--- src/rtl/maxpool_pkg.sv ---
// Shared types and helpers for the max-pooling stage.
// Latency: n/a (types and constant functions only).
// Backpressure: n/a.
package maxpool_pkg;

  // Per-pixel handshake FSM of the pooling stage
  typedef enum logic [1:0] {
    IDLE       = 2'd0,
    COMPUTE    = 2'd1,
    EMIT_WE    = 2'd2,
    EMIT_START = 2'd3
  } state_t;

  // Output side of a non-overlapping pool: partial windows at the edge are dropped
  function automatic int calc_out_dim(input int in_dim, input int pool_dim);
    return in_dim / pool_dim;
  endfunction

  // Index width for a counter spanning 0..n-1, never narrower than one bit
  function automatic int idx_width(input int n);
    return (n > 1) ? $clog2(n) : 1;
  endfunction

endpackage

--- src/rtl/pool_line_buf.sv ---
// One-row buffer of running window maxima, one entry per output column.
// Latency: combinational read, write lands on the next clock edge.
// Backpressure: none; the owner decides when to write.
module pool_line_buf
  import maxpool_pkg::*;
#(
  parameter int DEPTH     = 13,
  parameter int CHANNELS  = 4,
  parameter int DATA_SIZE = 8,
  parameter int AW        = idx_width(DEPTH)
) (
  input  logic                                clk,
  input  logic                                we,
  input  logic [AW-1:0]                       idx,
  input  logic [CHANNELS-1:0][DATA_SIZE-1:0]  wdata,
  output logic [CHANNELS-1:0][DATA_SIZE-1:0]  rdata
);

  // Contents are deliberately not reset: the first pixel of every window overwrites its entry
  logic [CHANNELS-1:0][DATA_SIZE-1:0] mem [DEPTH];

  assign rdata = mem[idx];

  // Single synchronous write port at the same index as the read
  always_ff @(posedge clk) begin
    if (we) begin
      mem[idx] <= wdata;
    end
  end

endmodule

--- src/rtl/maxpool_layer.sv ---
// Non-overlapping POOL_DIM x POOL_DIM max pool over a raster stream of multi-channel pixels.
// Latency: i_start at t -> o_next_we at t+2, o_next_start at t+3, o_ready back at t+4 (t+2 if no emit).
// Backpressure: holds in EMIT_WE with o_ready low until i_next_ready; extra i_start pulses are dropped.
module maxpool_layer
  import maxpool_pkg::*;
#(
  parameter int DATA_SIZE = 8,
  parameter int IN_DIM    = 26,
  parameter int CHANNELS  = 4,
  parameter int POOL_DIM  = 2
) (
  input  logic                                clk,
  input  logic                                rst,
  input  logic [CHANNELS-1:0]                 i_we,
  input  logic [CHANNELS-1:0][DATA_SIZE-1:0]  i_data,
  input  logic                                i_start,
  output logic                                o_ready,
  input  logic                                i_next_ready,
  output logic [CHANNELS-1:0][DATA_SIZE-1:0]  o_next_data,
  output logic [CHANNELS-1:0]                 o_next_we,
  output logic                                o_next_start
);

  localparam int OUT_DIM = calc_out_dim(IN_DIM, POOL_DIM);
  localparam int USED    = OUT_DIM * POOL_DIM;
  localparam int PW      = idx_width(IN_DIM);
  localparam int WW      = idx_width(POOL_DIM);
  localparam int JW      = idx_width(OUT_DIM);

  state_t state;
  state_t state_nxt;

  logic [CHANNELS-1:0][DATA_SIZE-1:0] pix;
  logic [CHANNELS-1:0][DATA_SIZE-1:0] lb_rd;
  logic [CHANNELS-1:0][DATA_SIZE-1:0] lb_wdata;
  logic [CHANNELS-1:0][DATA_SIZE-1:0] pooled;

  logic [PW-1:0] row;
  logic [PW-1:0] col;
  logic [WW-1:0] wr;
  logic [WW-1:0] wc;
  logic [JW-1:0] j;

  logic drop;
  logic win_first;
  logic win_last;
  logic lb_we;

  // Pixels in the ragged right/bottom strip never belong to a full window
  assign drop      = (int'(row) >= USED) || (int'(col) >= USED);
  assign win_first = (wr == '0) && (wc == '0);
  assign win_last  = !drop && (int'(wr) == POOL_DIM - 1) && (int'(wc) == POOL_DIM - 1);
  assign lb_we     = (state == COMPUTE) && !drop;

  // Pixel register: channels load independently, only while the stage is accepting
  always_ff @(posedge clk) begin
    for (int c = 0; c < CHANNELS; c++) begin
      if (o_ready && i_we[c]) begin
        pix[c] <= i_data[c];
      end
    end
  end

  // Per-channel unsigned max of the stored partial window and the current pixel
  always_comb begin
    pooled = pix;
    for (int c = 0; c < CHANNELS; c++) begin
      if (lb_rd[c] > pix[c]) begin
        pooled[c] = lb_rd[c];
      end
    end
  end

  // First pixel of a window restarts the running max instead of merging with stale data
  always_comb begin
    lb_wdata = win_first ? pix : pooled;
  end

  pool_line_buf #(
    .DEPTH     (OUT_DIM),
    .CHANNELS  (CHANNELS),
    .DATA_SIZE (DATA_SIZE),
    .AW        (JW)
  ) u_line_buf (
    .clk   (clk),
    .we    (lb_we),
    .idx   (j),
    .wdata (lb_wdata),
    .rdata (lb_rd)
  );

  // State register
  always_ff @(posedge clk or negedge rst) begin
    if (!rst) begin
      state <= IDLE;
    end else begin
      state <= state_nxt;
    end
  end

  // Next-state and handshake outputs; o_next_we is gated by i_next_ready in the same cycle
  always_comb begin
    state_nxt    = state;
    o_ready      = 1'b0;
    o_next_we    = '0;
    o_next_start = 1'b0;
    case (state)
      IDLE: begin
        o_ready = 1'b1;
        if (i_start) begin
          state_nxt = COMPUTE;
        end
      end
      COMPUTE: begin
        state_nxt = win_last ? EMIT_WE : IDLE;
      end
      EMIT_WE: begin
        if (i_next_ready) begin
          o_next_we = '1;
          state_nxt = EMIT_START;
        end
      end
      EMIT_START: begin
        o_next_start = 1'b1;
        state_nxt    = IDLE;
      end
      default: begin
        state_nxt = IDLE;
      end
    endcase
  end

  // Pooled result is captured once per window and held until the next window completes
  always_ff @(posedge clk or negedge rst) begin
    if (!rst) begin
      o_next_data <= '0;
    end else if ((state == COMPUTE) && win_last) begin
      o_next_data <= pooled;
    end
  end

  // Raster position and window sub-indices; j steps once per POOL_DIM columns, no divider
  always_ff @(posedge clk or negedge rst) begin
    if (!rst) begin
      row <= '0;
      col <= '0;
      wr  <= '0;
      wc  <= '0;
      j   <= '0;
    end else if (state == COMPUTE) begin
      if (int'(col) == IN_DIM - 1) begin
        col <= '0;
        wc  <= '0;
        j   <= '0;
        if (int'(row) == IN_DIM - 1) begin
          row <= '0;
          wr  <= '0;
        end else begin
          row <= row + 1'b1;
          wr  <= (int'(wr) == POOL_DIM - 1) ? '0 : wr + 1'b1;
        end
      end else begin
        col <= col + 1'b1;
        if (int'(wc) == POOL_DIM - 1) begin
          wc <= '0;
          // Wraps early in the dropped strip so j always stays a valid buffer index
          j  <= (int'(j) == OUT_DIM - 1) ? '0 : j + 1'b1;
        end else begin
          wc <= wc + 1'b1;
        end
      end
    end
  end

endmodule

--- config.mk ---
export PLATFORM = ihp-sg13g2
export DESIGN_NAME = maxpool_layer
export DESIGN_NICKNAME = d
export VERILOG_FILES = /design/src/rtl/maxpool_pkg.sv /design/src/rtl/pool_line_buf.sv /design/src/rtl/maxpool_layer.sv
export SDC_FILE = /design/constraint.sdc
export NUM_CORES = 1
export LEC_CHECK = 0
export ABC_AREA = 1
export BUFFER_PORTS_ARGS = -buffer_cell sg13g2_buf_4
export CAP_MARGIN = 10
export CORE_UTILIZATION = 63
export CTS_BUF_LIST = sg13g2_buf_4 sg13g2_buf_8
export CTS_CLUSTER_DIAMETER = 200
export DETAILED_ROUTE_END_ITERATION = 16
export PLACE_DENSITY = 0.85
export SYNTH_ARGS = -nofsm -noshare
export SYNTH_HDL_FRONTEND = slang
export SYNTH_HIERARCHICAL = 1
export SYNTH_SLANG_ARGS = --single-unit
--- constraint.sdc ---
create_clock -name clk -period 2.9 [get_ports clk]
set_input_delay 0.58 -clock clk [delete_from_list [all_inputs] [get_ports clk]]
set_output_delay 0.58 -clock clk [all_outputs]
set_load 0.05 [all_outputs]
--- ihp-sg13g2_excerpts/config.mk ---
# From ihp-sg13g2/config.mk (excerpt)
# A value set with ?= is a default, which the design's own settings replace.
export DONT_USE_CELLS += \
sg13g2_lgcp_1 \
sg13g2_sighold \
sg13g2_slgcp_1 \
sg13g2_dfrbp_2
export MIN_ROUTING_LAYER    ?= Metal2
export MAX_ROUTING_LAYER    ?= Metal5
--- ihp-sg13g2_excerpts/tech.lef ---
# From ihp-sg13g2/lef/sg13g2_tech.lef (excerpt)
LAYER Metal2
  TYPE ROUTING ;
  DIRECTION VERTICAL ;
  PITCH 0.48 ;
  WIDTH 0.20 ;
END Metal2
LAYER Metal3
  TYPE ROUTING ;
  DIRECTION HORIZONTAL ;
  PITCH 0.42 ;
  WIDTH 0.20 ;
END Metal3
LAYER Metal4
  TYPE ROUTING ;
  DIRECTION VERTICAL ;
  PITCH 0.48 ;
  WIDTH 0.20 ;
END Metal4
LAYER Metal5
  TYPE ROUTING ;
  DIRECTION HORIZONTAL ;
  PITCH 0.42 ;
  WIDTH 0.20 ;
END Metal5
# From ihp-sg13g2/lef/sg13g2_stdcell.lef (excerpt)
SITE CoreSite
  CLASS CORE ;
  SIZE 0.48 BY 3.78 ;
END CoreSite
--- ihp-sg13g2_excerpts/setRC.tcl ---
# From ihp-sg13g2/setRC.tcl (excerpt)
# Resistance in kohm and capacitance in pF, per um of wire. Final timing uses extracted values instead.
set_layer_rc -layer Metal2 -resistance 2.53519E-03 -capacitance 1.69121E-04
set_layer_rc -layer Metal3 -resistance 1.54329E-03 -capacitance 1.82832E-04
set_layer_rc -layer Metal4 -resistance 6.31424E-04 -capacitance 1.66454E-04
set_layer_rc -layer Metal5 -resistance 6.84051E-04 -capacitance 8.57431E-05
set_wire_rc -signal -resistance 2.07259E-03 -capacitance 1.73072E-04
set_wire_rc -clock -resistance 2.48603E-03 -capacitance 1.44812E-04
--- ihp-sg13g2_excerpts/cells.lib ---
/* Excerpt of the cell library that the flow read, with its values unchanged. Cells: for some kinds
   of gate, the type with the most total area after synthesis of run 1. Some cells of the worst
   setup path after layout of run 1 are included. Delay tables are given for some arcs of that path.
   Other cells, attributes and tables are omitted. */
/* ihp-sg13g2/lib/sg13g2_stdcell_typ_1p20V_25C.lib */
library (sg13g2_stdcell_typ_1p20V_25C) {
  delay_model : table_lookup;
  capacitive_load_unit (1,pf);
  leakage_power_unit : "1pW";
  time_unit : "1ns";
  voltage_unit : "1V";
  input_threshold_pct_fall : 50;
  input_threshold_pct_rise : 50;
  nom_temperature : 25;
  nom_voltage : 1.2;
  output_threshold_pct_fall : 50;
  output_threshold_pct_rise : 50;
  slew_lower_threshold_pct_fall : 20;
  slew_lower_threshold_pct_rise : 20;
  slew_upper_threshold_pct_fall : 80;
  slew_upper_threshold_pct_rise : 80;
  operating_conditions (sg13g2_stdcell_typ_1p20V_25C) {
    process : 1;
    temperature : 25;
    voltage : 1.2;
  }
  lu_table_template (TIMING_DELAY_7x7ds1) {
    variable_1 : input_net_transition;
    variable_2 : total_output_net_capacitance;
  }
  cell (sg13g2_dfrbpq_1) {
    area : 48.9888;
    cell_leakage_power : 510.516;
    pin (Q) {
      direction : "output";
      function : "IQ";
    }
    pin (CLK) {
      direction : "input";
      capacitance : 0.00276968;
      rise_capacitance : 0.00296935;
      fall_capacitance : 0.00253673;
    }
    pin (D) {
      direction : "input";
      capacitance : 0.00141962;
      rise_capacitance : 0.00140953;
      fall_capacitance : 0.00142972;
    }
    pin (RESET_B) {
      direction : "input";
      capacitance : 0.00508666;
      rise_capacitance : 0.00509659;
      fall_capacitance : 0.00507838;
    }
    ff (IQ,IQN) {
      clear : "RESET_B'";
      clocked_on : "CLK";
      next_state : "D";
    }
  }
  cell (sg13g2_nand2_1) {
    area : 7.2576;
    cell_leakage_power : 81.2456;
    pin (Y) {
      direction : "output";
      function : "!(A*B)";
    }
    pin (A) {
      direction : "input";
      capacitance : 0.00288593;
      rise_capacitance : 0.00292764;
      fall_capacitance : 0.00284422;
    }
    pin (B) {
      direction : "input";
      capacitance : 0.00297812;
      rise_capacitance : 0.00309603;
      fall_capacitance : 0.0028602;
    }
  }
  cell (sg13g2_nor2_1) {
    area : 7.2576;
    pin (Y) {
      direction : "output";
      function : "!(A+B)";
      timing () {
        related_pin : "A";
        timing_sense : negative_unate;
        timing_type : combinational;
        cell_fall (TIMING_DELAY_7x7ds1) {
          index_1 ("0.0186, 0.0966, 0.174, 0.3294, 0.6408, 1.263, 2.5074");
          index_2 ("0.001, 0.0234, 0.039, 0.0648, 0.108, 0.18, 0.3");
          values ( \
            "0.025147, 0.0766595, 0.111257, 0.168277, 0.263659, 0.422567, 0.687349", \
            "0.0514367, 0.123247, 0.160424, 0.218452, 0.313842, 0.472716, 0.7375", \
            "0.0665129, 0.158645, 0.202051, 0.265063, 0.362905, 0.521918, 0.786488", \
            "0.0866908, 0.21205, 0.267323, 0.343777, 0.45335, 0.618683, 0.883989", \
            "0.113926, 0.290583, 0.365769, 0.466, 0.602317, 0.793894, 1.07699", \
            "0.148626, 0.400171, 0.507214, 0.64446, 0.829718, 1.07396, 1.41199", \
            "0.191444, 0.541828, 0.697173, 0.897456, 1.15292, 1.49153, 1.93182" \
          );
        }
      }
    }
    pin (A) {
      direction : "input";
      capacitance : 0.00304068;
      rise_capacitance : 0.00301218;
      fall_capacitance : 0.00306918;
    }
    pin (B) {
      direction : "input";
      capacitance : 0.00291906;
      rise_capacitance : 0.00299277;
      fall_capacitance : 0.00284534;
    }
  }
  cell (sg13g2_o21ai_1) {
    area : 9.072;
    cell_leakage_power : 126.64;
    pin (Y) {
      direction : "output";
      function : "!((A1+A2)*B1)";
    }
    pin (A1) {
      direction : "input";
      capacitance : 0.00337155;
      rise_capacitance : 0.00346418;
      fall_capacitance : 0.00327892;
    }
    pin (A2) {
      direction : "input";
      capacitance : 0.0033406;
      rise_capacitance : 0.00352754;
      fall_capacitance : 0.00315366;
    }
    pin (B1) {
      direction : "input";
      capacitance : 0.00320963;
      rise_capacitance : 0.00329962;
      fall_capacitance : 0.00311964;
    }
  }
  cell (sg13g2_xnor2_1) {
    area : 14.5152;
    pin (Y) {
      direction : "output";
      function : "!(A^B)";
      timing () {
        related_pin : "B";
        timing_sense : non_unate;
        timing_type : combinational;
        cell_rise (TIMING_DELAY_7x7ds1) {
          index_1 ("0.0186, 0.0966, 0.174, 0.3294, 0.6408, 1.263, 2.5074");
          index_2 ("0.001, 0.0234, 0.039, 0.0648, 0.108, 0.18, 0.3");
          values ( \
            "0.04714, 0.18021, 0.270233, 0.418857, 0.667403, 1.08137, 1.77114", \
            "0.0754391, 0.216223, 0.306536, 0.455278, 0.70431, 1.11826, 1.80917", \
            "0.0931871, 0.250497, 0.341779, 0.490536, 0.739384, 1.15429, 1.84316", \
            "0.117208, 0.310498, 0.410206, 0.56315, 0.812356, 1.22616, 1.91621", \
            "0.149833, 0.402467, 0.524303, 0.697577, 0.959387, 1.37655, 2.06584", \
            "0.191337, 0.52849, 0.685582, 0.903255, 1.20989, 1.66133, 2.36013", \
            "0.243792, 0.692733, 0.905899, 1.19166, 1.58563, 2.13011, 2.91259" \
          );
        }
      }
    }
    pin (A) {
      direction : "input";
      capacitance : 0.00562179;
      rise_capacitance : 0.00565498;
      fall_capacitance : 0.0055886;
    }
    pin (B) {
      direction : "input";
      capacitance : 0.00508831;
      rise_capacitance : 0.00510961;
      fall_capacitance : 0.00506701;
    }
  }
}
## Cells and area after synthesis of run 1, for the excerpt's cell types

Cells by type:

| library cell | number | area (um^2) |
|---|---|---|
| dfrbpq_1 | 498 | 24,396.4 |
| nand2_1 | 683 | 4,956.9 |
| o21ai_1 | 319 | 2,894.0 |
| nor2_1 | 349 | 2,532.9 |
| xnor2_1 | 5 | 72.6 |
| other types (28) | 1,212 | 14,124.9 |
| all cells | 3,066 | 48,977.7 |

## Cell delays on the worst setup path of the routed design of run 1

Loads are pin plus wire capacitance. Wire resistance can move a delay away from a plain table lookup.

| launch | value |
|---|---|
| path type | reg2reg |
| clock arrival at the launching flip-flop | 0.3434 ns |

Arcs:

| library cell | arc | transitions | input wire delay (ns) | input transition (ns) | fanout | output load (pF) | cell delay (ns) |
|---|---|---|---|---|---|---|---|
| dfrbpq_2 | CLK to Q | rise to rise | 0.0000 | 0.0332 | 7 | 0.0472 | 0.2464 |
| buf_4 | A to X | rise to rise | 0.0005 | 0.1030 | 8 | 0.0519 | 0.1566 |
| buf_4 | A to X | rise to rise | 0.0016 | 0.0681 | 8 | 0.0461 | 0.1342 |
| buf_1 | A to X | rise to rise | 0.0005 | 0.0617 | 7 | 0.0350 | 0.1662 |
| buf_2 | A to X | rise to rise | 0.0007 | 0.1483 | 6 | 0.0292 | 0.1538 |
| nand3_1 | B to Y | rise to fall | 0.0003 | 0.0715 | 1 | 0.0044 | 0.0922 |
| nand2_1 | B to Y | fall to rise | 0.0000 | 0.0694 | 1 | 0.0035 | 0.0518 |
| nor2_1 | A to Y | rise to fall | 0.0000 | 0.0374 | 1 | 0.0065 | 0.0453 |
| nor2_1 | B to Y | fall to rise | 0.0001 | 0.0348 | 1 | 0.0092 | 0.0893 |
| nor2_2 | B to Y | rise to fall | 0.0001 | 0.1118 | 1 | 0.0070 | 0.0543 |
| nand2_1 | A to Y | fall to rise | 0.0001 | 0.0344 | 4 | 0.0226 | 0.0930 |
| xnor2_1 | B to Y | rise to rise | 0.0002 | 0.1029 | 2 | 0.0153 | 0.1676 |
| nor2b_1 | B_N to Y | rise to rise | 0.0002 | 0.1624 | 1 | 0.0043 | 0.1433 |
| nand4_1 | D to Y | rise to fall | 0.0000 | 0.0617 | 2 | 0.0121 | 0.1861 |
| buf_4 | A to X | fall to fall | 0.0001 | 0.1703 | 7 | 0.0311 | 0.1451 |
| nand3_1 | C to Y | fall to rise | 0.0002 | 0.0420 | 2 | 0.0094 | 0.0663 |
| nand3_1 | B to Y | rise to fall | 0.0001 | 0.0609 | 1 | 0.0060 | 0.0987 |
| nand2_1 | A to Y | fall to rise | 0.0001 | 0.0823 | 1 | 0.0065 | 0.0600 |
| buf_4 | A to X | rise to rise | 0.0001 | 0.0469 | 1 | 0.0302 | 0.1095 |
| inv_1 | A to Y | rise to fall | 0.0016 | 0.0462 | 3 | 0.0171 | 0.0710 |
| buf_2 | A to X | fall to fall | 0.0001 | 0.0630 | 4 | 0.0207 | 0.1083 |
| o21ai_1 | A1 to Y | fall to rise | 0.0002 | 0.0443 | 1 | 0.0064 | 0.1146 |

| at the end point | value |
|---|---|
| arrival | 2.9039 ns |
| data required time | 3.1014 ns |
| path slack | 0.1975 ns |

==> results.txt, run 1 <==
The maximum resistive drop on vdd came out at 16.15 mV. The final critical delay including setup and external delays came out at 2.703 ns. After detailed routing, the number of vias per cell comes to 5.992.

In this run the worst hold path is classified as flip-flop to flip-flop. The number of pins exceeding their max-slew limit in the final report is 0. The count of port buffers added during placement is just under 80.

The post-layout instance count excluding filler cells came out at 3847. The cell at the root of the clock tree is buf_8. The setup clock skew after layout is 0.008524 ns. The flow ran to the end, but the final reports show violations.

For this run, the top clock speed supported by timing is between 300 and 400 MHz. The aggregate negative setup slack is 0 ns. Once the floorplan was initialized, standard cells occupied 63.76% of the core.

The maximum root-to-sink buffer count is 3. The total routing usage reported by global routing came out at 12.78%. The total design power is 30.55 mW. The distinct cell type count after synthesis is 33. In the finished design, the share of the clock period the worst path needs comes to 93.19%. The measured slew at the worst slew-check pin is 0.3937 ns.

The detailed router finished its first iteration with 1590 violations. The data arrival time at the worst-slack endpoint is 2.90 ns. The Metal4 wire length is 6761 um. For this run, the detailed router's first-pass iteration total came to 6. The path with the worst hold slack has its endpoint at u_line_buf/mem[7][2]. The die is 313.8 um tall. The final design instance area without fill came out at 54040 um^2. Measured on the finished design, the core utilization comes to 70.34%. The count of unresolved DRC violations after routing came out at 0. The clock network latency to the later pin of the worst-skew pair is ~0.34 ns.

The final reports fail on fanout limit. The worst hold path passes through 2 cells. STA classifies the critical path endpoint as a flip-flop. Wire segments on Metal3 add up to 39120 um in the final route. The number of buffers created by CTS is 80. The initial antenna violation count came to 0. The startpoint type of the worst setup path is a flip-flop. The number of global-route vias before repair came out at roughly 22k. The area share of the leading cell type in the synthesized netlist is 49.81%. The die outline area came out at 98490 um^2. In this run, synthesis produced a sequential element count of 498.

The headroom to the max-slew limit is 84.30%. Summing over every cut layer, the via total after detailed routing is 23.05k. The power density over the cells came out at 565.3 nW/um^2. The per-instance average area after synthesis is 15.97 um^2.

The layout has 3561 filler cells. The number of nets in the final layout came out at 3887. Setup repair after global routing left no endpoint under its margin. The global-route wire length before repair is 152100 um. The number of buffers inserted for hold repair after clock tree synthesis is 0. The Yosys step of the flow raised 4 warnings. The TritonCTS sink count came out at approximately 500. The pin count of the biggest net entering global routing is 17. In this run the critical register-to-register path is launched from j[0].

In the final layout, the share of cells above drive strength 1 is 14.84%. The leftover overflow at the end of global routing is 0. The number of max-fanout violations in the final report came out at 1. The I/O pin count came out at 78. The number of endpoints failing setup at the final stage came out at 0. The CTS clock-pin slew for the worst setup and hold paths came out at 0.03 ns. The Metal2 wire length came out at roughly 51000 um. The total detailed-routing wirelength is approximately 97000 um. The placed instance count came out at 3751. The number of cells on the worst reg-to-reg path came out at 21.

The slack of the worst reg-to-reg path came out at 0.20 ns. The number of rows in the core area is 73. The number of maximum-capacitance constraint violations came out at 0. The placer congestion estimate is between 0.4 and 0.5. Summed over all instances, the cell type with the most area after synthesis is dfrbpq_1. Of all nets on the critical path, the largest fanout is 8.

The average detailed-routed wire length per instance came out at 25.30 um. The data required time at the worst endpoint is 3.10 ns. The number of nets still failing antenna checks after routing is 0. By startpoint and endpoint, the worst setup path is classified as flip-flop to flip-flop.

The total half-perimeter wirelength after legalization and detailed placement is 74320 um. TritonCTS built the clock tree. The final hold violation count is 0. The number of levels in the clock H-tree came out at 4. The die width is 313.8 um. After synthesis, the cell types taking the most area are dfrbpq_1 (50%), nand2_1 (10%), nand3_1 (6.0%). The worst hold path begins at u_line_buf/mem[7][2]. The area after detailed placement is roughly 52000 um^2. The synthesized netlist occupies a cell area of 48980 um^2.

The synthesis-to-finish area growth is 10.34%. The worst register-to-register path ends at u_line_buf/mem[3][14]. The design received a total of 0 well taps at floorplan. The antenna diode count came out at 0. The gate count after technology mapping is 3066. The proportion of synthesized chip area in sequential cells is 49.81%. The total area inside the core boundary comes to 76820 um^2. Summed over all cells, the static leakage comes to 1753 nW.
==> final cells by class <==
type	count	area, um^2	area share (%)
Sequential cell	498	24400	45.15
Tie cell	448	3251	6.017
Inverter	117	682.2	1.262
Multi-Input combinational cell	2214	19170	35.48
Clock buffer	81	1911	3.535
Clock inverter	1	18.14	0.03358
Timing Repair Buffer	488	4605	8.521
==> cell families after synthesis <==
family | share of synthesized area, %
and+or+nand+nor | 28.29
xor gates and xnor gates | 0.2964
other | 0.02964
AOI/OAI and AO/OA | 10.29
muxes | 0.1852
DFF | 49.81
buffers and inverters | 11.10
==> power by group <==
| group | total [mW] | switching (mW) | internal, mW |
|---|---|---|---|
| registers | 14.6 | 1.21 | 13.4 |
| logic | 12.2 | 7.89 | 4.27 |
| clock network | 3.79 | 1.72 | 2.06 |
| total | 30.5 | 10.8 | 19.7 |
==> placed cells by master (no fill, tap or decap) <==
cell	netlist	final
a21o_1	5	5
a21oi_1	128	126
a21oi_2	58	60
a221oi_1	1	1
a22oi_1	6	6
and2_1	1	1
and3_1	1	1
buf_1	47	308
buf_2	31	68
buf_4	43	98
buf_8	76	95
dfrbpq_1	498	496
dfrbpq_2	0	2
inv_1	104	100
inv_2	10	13
inv_4	3	4
inv_8	0	1
mux2_1	5	5
nand2_1	683	678
nand2_2	167	172
nand2b_1	5	5
nand3_1	324	324
nand3b_1	4	4
nand4_1	8	8
nor2_1	349	348
nor2_2	52	53
nor2b_1	70	70
nor3_1	14	13
nor3_2	2	3
nor4_2	2	2
o21ai_1	319	319
tiehi	2	448
xnor2_1	5	5
xor2_1	5	5
==> stage by stage <==
stage                     worst slack (ns)  hold slack [ns]
after floorplan                     0.6529           0.2668
after global placement              0.2241           0.2774
after detailed placement           0.06217           0.2816
after CTS                         0.007779           0.2914
after global routing              0.001624           0.3032
final                               0.1975           0.2871
==> routing by layer <==
layer / track usage (%) / part of all wire, %
Metal5: 0 / 0.073
Metal4: 0.8009 / 6.9
Metal3: 18.58 / 40
Metal2: 33.27 / 53
==> worst max-delay path: stages, from the launching register on <==
cell and delay [ns]:
dfrbpq_2 0.25, buf_4 0.16, buf_4 0.13, buf_1 0.17, buf_2 0.15, nand3_1 0.09
nand2_1 0.05, nor2_1 0.05, nor2_1 0.09, nor2_2 0.05, nand2_1 0.09, xnor2_1 0.17
nor2b_1 0.14, nand4_1 0.19, buf_4 0.15, nand3_1 0.07, nand3_1 0.10, nand2_1 0.06
buf_4 0.11, inv_1 0.07, buf_2 0.11, o21ai_1 0.11
==> synth_stat cells <==
cell type	instances
buf_8	76
inv_2	10
a21oi_1	128
nand3_1	324
tiehi	2
nand2b_1	5
inv_4	3
inv_1	104
nor2_1	349
mux2_1	5
nor3_1	14
nor3_2	2
nand2_2	167
a22oi_1	6
and2_1	1
nor2_2	52
xnor2_1	5
and3_1	1
nand2_1	683
o21ai_1	319
buf_1	47
a221oi_1	1
a21oi_2	58
nand3b_1	4
buf_2	31
a21o_1	5
nand4_1	8
buf_4	43
dfrbpq_1	498
nor4_2	2
buf_16	38
nor2b_1	70
xor2_1	5
==> state kept, by name, summed over array words and instances, names as in the netlist <==
name / flops
col: 5
j: 4
o_next_data: 32
pix: 32
row: 5
state: 2
u_line_buf/mem: 416
wc: 1
wr: 1
==> worst max path at each step <==
| stage | start | to | slack, ns | cells past startpoint |
|---|---|---|---|---|
| 2_1_floorplan | j[0] | u_line_buf/mem[10][21] | 0.65 | 23 |
| 3_3_place_gp | j[0] | u_line_buf/mem[11][0] | 0.22 | 25 |
| 3_5_place_dp | j[1] | u_line_buf/mem[8][27] | 0.06 | 23 |
| 4_1_cts | j[1] | u_line_buf/mem[8][27] | 0.008 | 23 |
| 5_1_grt | j[1] | u_line_buf/mem[4][26] | 0.002 | 25 |
| 6_report | j[0] | u_line_buf/mem[3][14] | 0.20 | 21 |
==> what timing repair did <==
item / 4_1_cts / 5_1_grt
resized for setup: 0 / 56
setup buffers: 0 / 14
endpoints found under the setup margin: 0 / 360
(Power assumes the default switching activity.)
==> run 2, diff against run 1 <==
--- a/config.mk
+++ b/config.mk
@@ -8,11 +8,11 @@
 export ABC_AREA = 1
 export BUFFER_PORTS_ARGS = -buffer_cell sg13g2_buf_4
 export CAP_MARGIN = 10
-export CORE_UTILIZATION = 63
+export CORE_UTILIZATION = 40
 export CTS_BUF_LIST = sg13g2_buf_4 sg13g2_buf_8
-export CTS_CLUSTER_DIAMETER = 200
+export CTS_CLUSTER_DIAMETER = 30
 export DETAILED_ROUTE_END_ITERATION = 16
-export PLACE_DENSITY = 0.85
+export PLACE_DENSITY = 0.58
 export SYNTH_ARGS = -nofsm -noshare
 export SYNTH_HDL_FRONTEND = slang
 export SYNTH_HIERARCHICAL = 1
==> constraint.sdc (replaced) <==
create_clock -name clk -period 3.3 [get_ports clk]
set_input_delay 0.66 -clock clk [delete_from_list [all_inputs] [get_ports clk]]
set_output_delay 0.66 -clock clk [all_outputs]
set_load 0.05 [all_outputs]
==> results.txt, run 2 (synthesized netlist as in run 1, its figures left out) <==
TritonCTS built the clock tree. The data required time at the worst endpoint is 3.60 ns (+0.50 ns). The total routing usage reported by global routing came to 8.720% (-4.1 points).

The leakage power figure is 4334 nW (+150%). The global-route wire length before repair is 152400 um (+0.20%). The share of power burned in the clock network is 24.5% (+12 points). The number of max-fanout violations in the final report came out at 1 (unchanged). The maximum root-to-sink buffer count is 4 (+1). The data arrival time at the worst-slack endpoint came out at 3.30 ns (+0.40 ns). The final critical delay including setup and external delays is 2.994 ns (+0.2915 ns). The worst setup path is of the flip-flop to flip-flop kind. The worst hold margin came out at 0.2857 ns (-0.001353 ns). The cell at the root of the clock tree is buf_8. The internal power summed over all cells came out at 19.80 mW (+0.36%).

The number of global-route vias before repair is 22.22k (+0.28%). The clock network latency to the later pin of the worst-skew pair is 0.44 ns (+0.10 ns). The CTS clock-pin slew for the worst setup and hold paths came out at 0.02 ns (about the same).

The average detailed-routed wire length per instance came to 24.78 um (-2.1%). The count of port buffers added during placement came out at 77 (unchanged). More flip-flops sit in one register than any other, and that register is u_line_buf/mem. The fmax came out at 334.0 MHz (-9.7%).

Setup repair after global routing left no endpoint under its margin. The number of pins exceeding their max-slew limit in the final report came to 0 (unchanged). The pin count of the biggest net entering global routing is 17 (unchanged). The number of rows in the core area is 92 (+26%). The checks that failed: fanout limit.

The I/O pin count came out at 78 (unchanged). The number of nets still failing antenna checks after routing came to 0 (unchanged). The inserted tap cell count is 0 (unchanged). The leftover overflow at the end of global routing came out at 0 (unchanged). Leaving out fill and tap cells, the most frequent cell in the layout is nand2_1. The share of power burned in registers is 43.0% (-4.8 points). The ratio of routed vias to standard cells is 5.436 (-9.3%). The worst setup path is captured at a flip-flop. The number of flip-flops in the largest register is 416 (unchanged). The total half-perimeter wirelength after legalization and detailed placement is 74630 um (+0.41%). The number of nets in the final layout came out at 3932 (+1.2%). The DRC violation total after the first TritonRoute iteration is 942 (-41%). In the final layout, the registers with the most flip-flops are u_line_buf/mem: 416 flops, o_next_data: 32 flops, pix: 32 flops. The number of endpoints failing setup at the final stage is 0 (unchanged).

The die width is 384.9 um (+23%). The total detailed-routing wirelength is 99120 um (+1.8%). The power density over the cells was 521.5 nW/um^2 (-7.7%). The synthesis-to-finish area growth is 16.30%. The first-pass iteration count of the detailed router is 5 (-1). The number of cells on the worst hold path is 2 (unchanged). In the layout the commonest cells are nand2_1 (682), dfrbpq_1 (498), tiehi (448). The vertical die dimension is 384.9 um (+23%). The count of unresolved DRC violations after routing came out at 0 (unchanged).

The number of levels in the clock H-tree is 5 (+1). The run finished, with violations left. The number of cells on the worst reg-to-reg path came out at 24 (+14%). The total via count in the routed design is 21.74k (-5.7%). The final hold violation count came out at 0 (unchanged). The number of maximum-capacitance constraint violations is 0 (unchanged). The antenna diode count was 0 (unchanged). The setup clock skew after layout is 0.01125 ns (+0.002725 ns). The switching share of total power came out at 33.33% (-2.1 points). The area of the placeable core is 121500 um^2 (+58%). The measured slew at the worst slew-check pin came out at 0.6480 ns (+0.2543 ns).

The fraction of final layout cells sized beyond drive strength 1 is 17.30% (+2.5 points). The number of buffers inserted for hold repair after clock tree synthesis came out at 0 (unchanged). The die outline area is 148200 um^2 (+50%).

The switching power is 9.902 mW (-8.5%). The effective utilization at floorplan came out at 40.30% (-23 points). The headroom to the max-slew limit is 74.16% (-10 points).

The class of the tightest hold or removal check is flip-flop to flip-flop. The combinational cell fraction of total power came out at 32.5% (-7.3 points). The TritonCTS sink count is 498 (unchanged). The largest fanout on the critical path is 8 (unchanged). The placer congestion estimate came to 0.4595 (-0.84%). The maximum resistive drop on vdd is 20.50 mV (+27%). The number of buffers created by CTS was 194 (+140%). The final clock period utilization by the worst path is 90.73% (-2.5 points). The initial antenna violation count came to 0 (unchanged).

The final-layout fill cell count is 7347 (+110%). The worst setup path is launched from a flip-flop. The aggregate negative setup slack came out at 0 ns (unchanged).
-- run 2: changes by cell type in the layout (fill, tap and decap cells not counted), moves of 15 or more --
| cell | delta |
|---|---|
| inv_1 | +52 |
| inv_2 | +33 |
| buf_8 | +128 |
| buf_4 | -15 |
| buf_1 | -30 |
| buf_2 | -15 |
-- run 2: final timing paths --
path | start | to | slack, ns
worst min-delay path | u_line_buf/mem[3][23] | u_line_buf/mem[3][23] | 0.29
worst min register to register | u_line_buf/mem[3][23] | u_line_buf/mem[3][23] | 0.29
min in group asynchronous | rst | o_next_data[14] | 0.43
worst max-delay path | j[0] | u_line_buf/mem[10][28] | 0.31
worst max register to register | j[0] | u_line_buf/mem[10][28] | 0.31
max in group asynchronous | rst | wc | 2.31
-- run 2: layout make-up --
| type | instances | area (um^2) | share of cell area, % |
|---|---|---|---|
| clock buffer | 218 | 5142 | 9.027 |
| clock inverter | 86 | 544.3 | 0.9556 |
| inverter | 117 | 671.3 | 1.179 |
| multi-input combinational | 2214 | 19140 | 33.59 |
| sequential | 498 | 24400 | 42.83 |
| tie | 448 | 3251 | 5.708 |
| timing repair buffer | 419 | 3821 | 6.708 |
-- run 2: what timing repair did --
item | in CTS | in global routing
gates resized for setup | 0 | 6
hold endpoints to repair | 0 | 0
setup buffers | 0 | 4
endpoints found under the setup margin | 0 | 48
-- run 2: stage by stage --
step	area (um^2)	total power, mW	worst slack, ns	std cells	util, %
2_1_floorplan	52210	19.83	1.053	3512	-
3_3_place_gp	51210	22.42	0.2281	3692	42.14
3_5_place_dp	51210	22.51	0.1631	3692	42.14
4_1_cts	56900	29.82	0.1182	3996	46.82
5_1_grt	56960	31.49	0.006410	4000	46.88
6_report	56960	29.71	0.3060	4000	46.88
-- run 2: power groups by stage --
stage / Combinational, mW / Sequential (mW) / Clock (mW)
6_report: 9.65 / 12.8 / 7.28
5_1_grt: 10.9 / 13.0 / 7.66
4_1_cts: 9.72 / 12.8 / 7.31
3_5_place_dp: 9.67 / 12.8 / 0
3_3_place_gp: 9.60 / 12.8 / 0
2_1_floorplan: 6.99 / 12.8 / 0
-- run 2: critical path, stage by stage, from the launching register on --
cell and delay, ns:
dfrbpq_1 0.25, buf_1 0.22, buf_2 0.19, buf_2 0.12, buf_1 0.16, nand3_1 0.11, nand2_1 0.06, nor2_1 0.04
nor2b_1 0.05, nor2_1 0.05, nand2_1 0.10, inv_1 0.07, nor2_1 0.11, nor4_2 0.06, nand2_1 0.04, o21ai_1 0.05
o21ai_1 0.11, nand2_2 0.14, nand2_2 0.16, nand2_2 0.07, nand3_1 0.05, nand2_1 0.19, inv_1 0.21, buf_4 0.18
a21oi_1 0.07
-- run 2: per-layer routing --
| layer | wire length (um) | global-route usage, % |
|---|---|---|
| Metal5 | 3 | 0 |
| Metal4 | 2328 | 0 |
| Metal3 | 44020 | 14.28 |
| Metal2 | 52760 | 21.20 |
==> run 3, diff against run 2 <==
--- a/config.mk
+++ b/config.mk
@@ -8,11 +8,11 @@
 export ABC_AREA = 1
 export BUFFER_PORTS_ARGS = -buffer_cell sg13g2_buf_4
 export CAP_MARGIN = 10
-export CORE_UTILIZATION = 40
+export CORE_UTILIZATION = 63
 export CTS_BUF_LIST = sg13g2_buf_4 sg13g2_buf_8
 export CTS_CLUSTER_DIAMETER = 30
 export DETAILED_ROUTE_END_ITERATION = 16
-export PLACE_DENSITY = 0.58
+export PLACE_DENSITY = 0.85
 export SYNTH_ARGS = -nofsm -noshare
 export SYNTH_HDL_FRONTEND = slang
 export SYNTH_HIERARCHICAL = 1
==> results.txt, run 3 (synthesized netlist as in run 1, its figures left out) <==
The final worst-path setup slack is 0.2190 ns (-0.08699 ns). The fraction of Metal4 tracks used by global routing was 1.234% (+1.2 points). The sequential cell area came out at 24400 um^2 (about the same).

The final clock period utilization by the worst path came to 93.36% (+2.6 points). The number of nets in the final layout is 3907 (-0.64%). The total routing usage reported by global routing came out at 13.36% (+4.6 points). The leftover overflow at the end of global routing is 0 (unchanged). The largest registers in the layout are u_line_buf/mem: 416 flops, o_next_data: 32 flops, pix: 32 flops. The post-layout instance count excluding filler cells is 3954 (-1.2%).

The count of unresolved DRC violations after routing was 0 (unchanged). The effective utilization at floorplan came out at 63.76% (+23 points). The I/O pin count was 78 (unchanged). The CTS clock-pin slew for the worst setup and hold paths came to 0.03 ns (about the same). The pin count of the biggest net entering global routing is 17 (unchanged). The placer congestion estimate is 0.4873 (+6.1%). The initial antenna violation count came out at 0 (unchanged). The number of endpoints failing setup at the final stage came to 0 (unchanged). The critical path's largest stage delay was 0.27 ns (+0.02 ns). The library cells used most frequently in the layout, excluding fill and tap cells, are nand2_1 (680), dfrbpq_1 (497), tiehi (448). The inserted tap cell count is 0 (unchanged). The number of levels in the clock H-tree is 5 (unchanged). The area taken by multi-input logic gates came out at 19140 um^2 (about the same).

The first-pass iteration count of the detailed router came out at 5 (unchanged). The cell sitting at the root of the clock tree is a buf_8. The leakage power figure is 1690 nW (-61%). The register with the most flip-flops in the final layout is u_line_buf/mem.

The buffer and inverter count on the worst path came out at 7 (unchanged). The worst setup timing slack at the placement stage came out at 0.1761 ns (+0.01300 ns). In this run the worst hold path is classified as flip-flop to flip-flop. The global-route wire length before repair came out at 158800 um (+4.2%). The number of buffers inserted for hold repair after clock tree synthesis is 0 (unchanged). The ratio of routed vias to standard cells is 6.032 (+11%). The signal on the critical path passes through buf_2, buf_2, buf_1, buf_1, nand3_1, nand2_1, nor2_1, nor2b_1, nor2_2, nand2_1, xnor2_1, nor2b_1, nand4_1, buf_1, nand3_1, nand3_1, nand2_1, inv_1, buf_2, o21ai_1. Leaving out fill and tap cells, the most frequent cell in the layout is nand2_1. The DRC violation total after the first TritonRoute iteration is 1785 (+89%). The number of pins exceeding their max-slew limit in the final report is 0 (unchanged). The maximum root-to-sink buffer count is 4 (unchanged). The antenna diode count came out at 0 (unchanged). The slack of the worst reg-to-reg path came to 0.22 ns (-0.09 ns).

The die outline area was 98490 um^2 (-34%). The Metal2 track demand over resource in global routing is 35.52% (+14 points). The number of buffers created by CTS is 178 (-8.2%).

The global routing stage identified its most utilized layer as Metal2. The fmax is 324.6 MHz (-2.8%). The TritonCTS sink count is 498 (unchanged). The average detailed-routed wire length per instance was 25.58 um (+3.2%).

The headroom to the max-slew limit is 78.69% (+4.5 points). The placed instance count is 3675 (-0.46%). The run finished, with violations left. The area of the placeable core came out at 76820 um^2 (-37%). The number of flip-flops in the largest register came out at 416 (unchanged). The data required time at the worst endpoint is 3.56 ns (-0.04 ns). The vertical die dimension came out at 313.8 um (-18%). In this design, the largest share of critical-path delay is due to buffers and inverters. The largest fanout on the critical path is 7 (-1). The number of max-fanout violations in the final report came out at 1 (unchanged). The type of the setup path with the least slack is flip-flop to flip-flop. The measured slew at the worst slew-check pin is 0.5342 ns (-0.1137 ns). TritonCTS built the clock tree.

The total half-perimeter wirelength after legalization and detailed placement came out at 73670 um (-1.3%). The number of rows in the core area is 73 (-21%). From synthesis to final layout, the design area changed by 14.72%. The total detailed-routing wirelength is 101200 um (+2.1%).

The slowest stage of the critical path belongs to the cell dfrbpq_1. The clock network latency to the later pin of the worst-skew pair came to 0.42 ns (-0.02 ns). The final hold violation count came out at 0 (unchanged). The data arrival time at the worst-slack endpoint is 3.34 ns (+0.04 ns). The count of port buffers added during placement is 77 (unchanged). The total design power is 29.33 mW (-1.3%). The number of global-route vias before repair is 22.96k (+3.3%). The total via count in the routed design came out at 23.85k (+9.7%).

The maximum resistive drop on vdd is 11.48 mV (-44%). The setup clock skew after layout is 0.01785 ns (+0.006597 ns). The number of nets still failing antenna checks after routing came out at 0 (unchanged). The checks that failed: fanout limit.

The fraction of final layout cells sized beyond drive strength 1 is 16.57% (-0.73 points). STA classifies the critical path endpoint as a flip-flop. The number of maximum-capacitance constraint violations came out at 0 (unchanged). The die width came to 313.8 um (-18%). The final-layout fill cell count came out at 3306 (-55%).

STA classifies the critical path startpoint as a flip-flop. The Metal3 usage in global routing came to 18.51% (+4.2 points). The power density over the cells came to 522.0 nW/um^2 (+0.10%). The final critical delay including setup and external delays is 3.081 ns (+0.08699 ns).
## run 3: cell count changes in the layout (fill, tap and decap cells not counted), sizes merged
cell,before,now
buf,637,604
inv,203,190
## run 3: worst paths after layout
path                                        from               endpoint  cells past startpoint
hold reg to reg            u_line_buf/mem[11][1]  u_line_buf/mem[11][1]                      2
hold / removal             u_line_buf/mem[11][1]  u_line_buf/mem[11][1]                      2
min in group asynchronous                    rst         o_next_data[3]                      1
setup / recovery                            j[0]  u_line_buf/mem[0][13]                     20
setup reg to reg                            j[0]  u_line_buf/mem[0][13]                     20
max in group asynchronous                    rst                   j[3]                      3
## run 3: through the flow
stage	utilization [%]	instance area, um^2	setup TNS [ns]	hold WS (ns)
finish	73.14	56190	0	0.2875
global placement	66.34	50960	0	0.2767
global route	73.14	56190	-0.004147	0.2982
detailed placement	66.34	50960	0	0.2810
CTS	72.93	56030	0	0.2886
floorplan	-	52210	0	0.2668
## run 3: repair_timing
item / CTS / global route
setup buffers: 0 / 12
gates resized for setup: 0 / 31
endpoints found under the setup margin: 0 / 174
## run 3: cell type report
type,count,share of cell area [%]
Clock inverter,73,0.8719
Multi-Input combinational cell,2214,34.07
Tie cell,448,5.787
Inverter,117,1.214
Clock buffer,194,8.144
Sequential cell,498,43.42
Timing Repair Buffer,410,6.488
## run 3: per-layer routing
| layer | vias up | wire [um] |
|---|---|---|
| Metal3 | 1300 | 38830 |
| Metal5 | - | 46 |
| Metal2 | 10940 | 53170 |
| Metal1 | 11600 | - |
| Metal4 | 8 | 9109 |
## run 3: power breakdown
| group | switching [mW] | internal (mW) |
|---|---|---|
| sequential | 1.09 | 11.8 |
| clock | 2.21 | 4.40 |
| combinational | 6.83 | 3.02 |
| total | 10.1 | 19.2 |
## run 3: worst reg2reg max path, stage by stage (launching register included)
cell and delay [ns]:
dfrbpq_1 0.27, buf_2 0.18, buf_2 0.16, buf_1 0.19, buf_1 0.21, nand3_1 0.12
nand2_1 0.06, nor2_1 0.04, nor2b_1 0.07, nor2_2 0.05, nand2_1 0.10, xnor2_1 0.16
nor2b_1 0.14, nand4_1 0.20, buf_1 0.19, nand3_1 0.10, nand3_1 0.10, nand2_1 0.11
inv_1 0.16, buf_2 0.17, o21ai_1 0.15
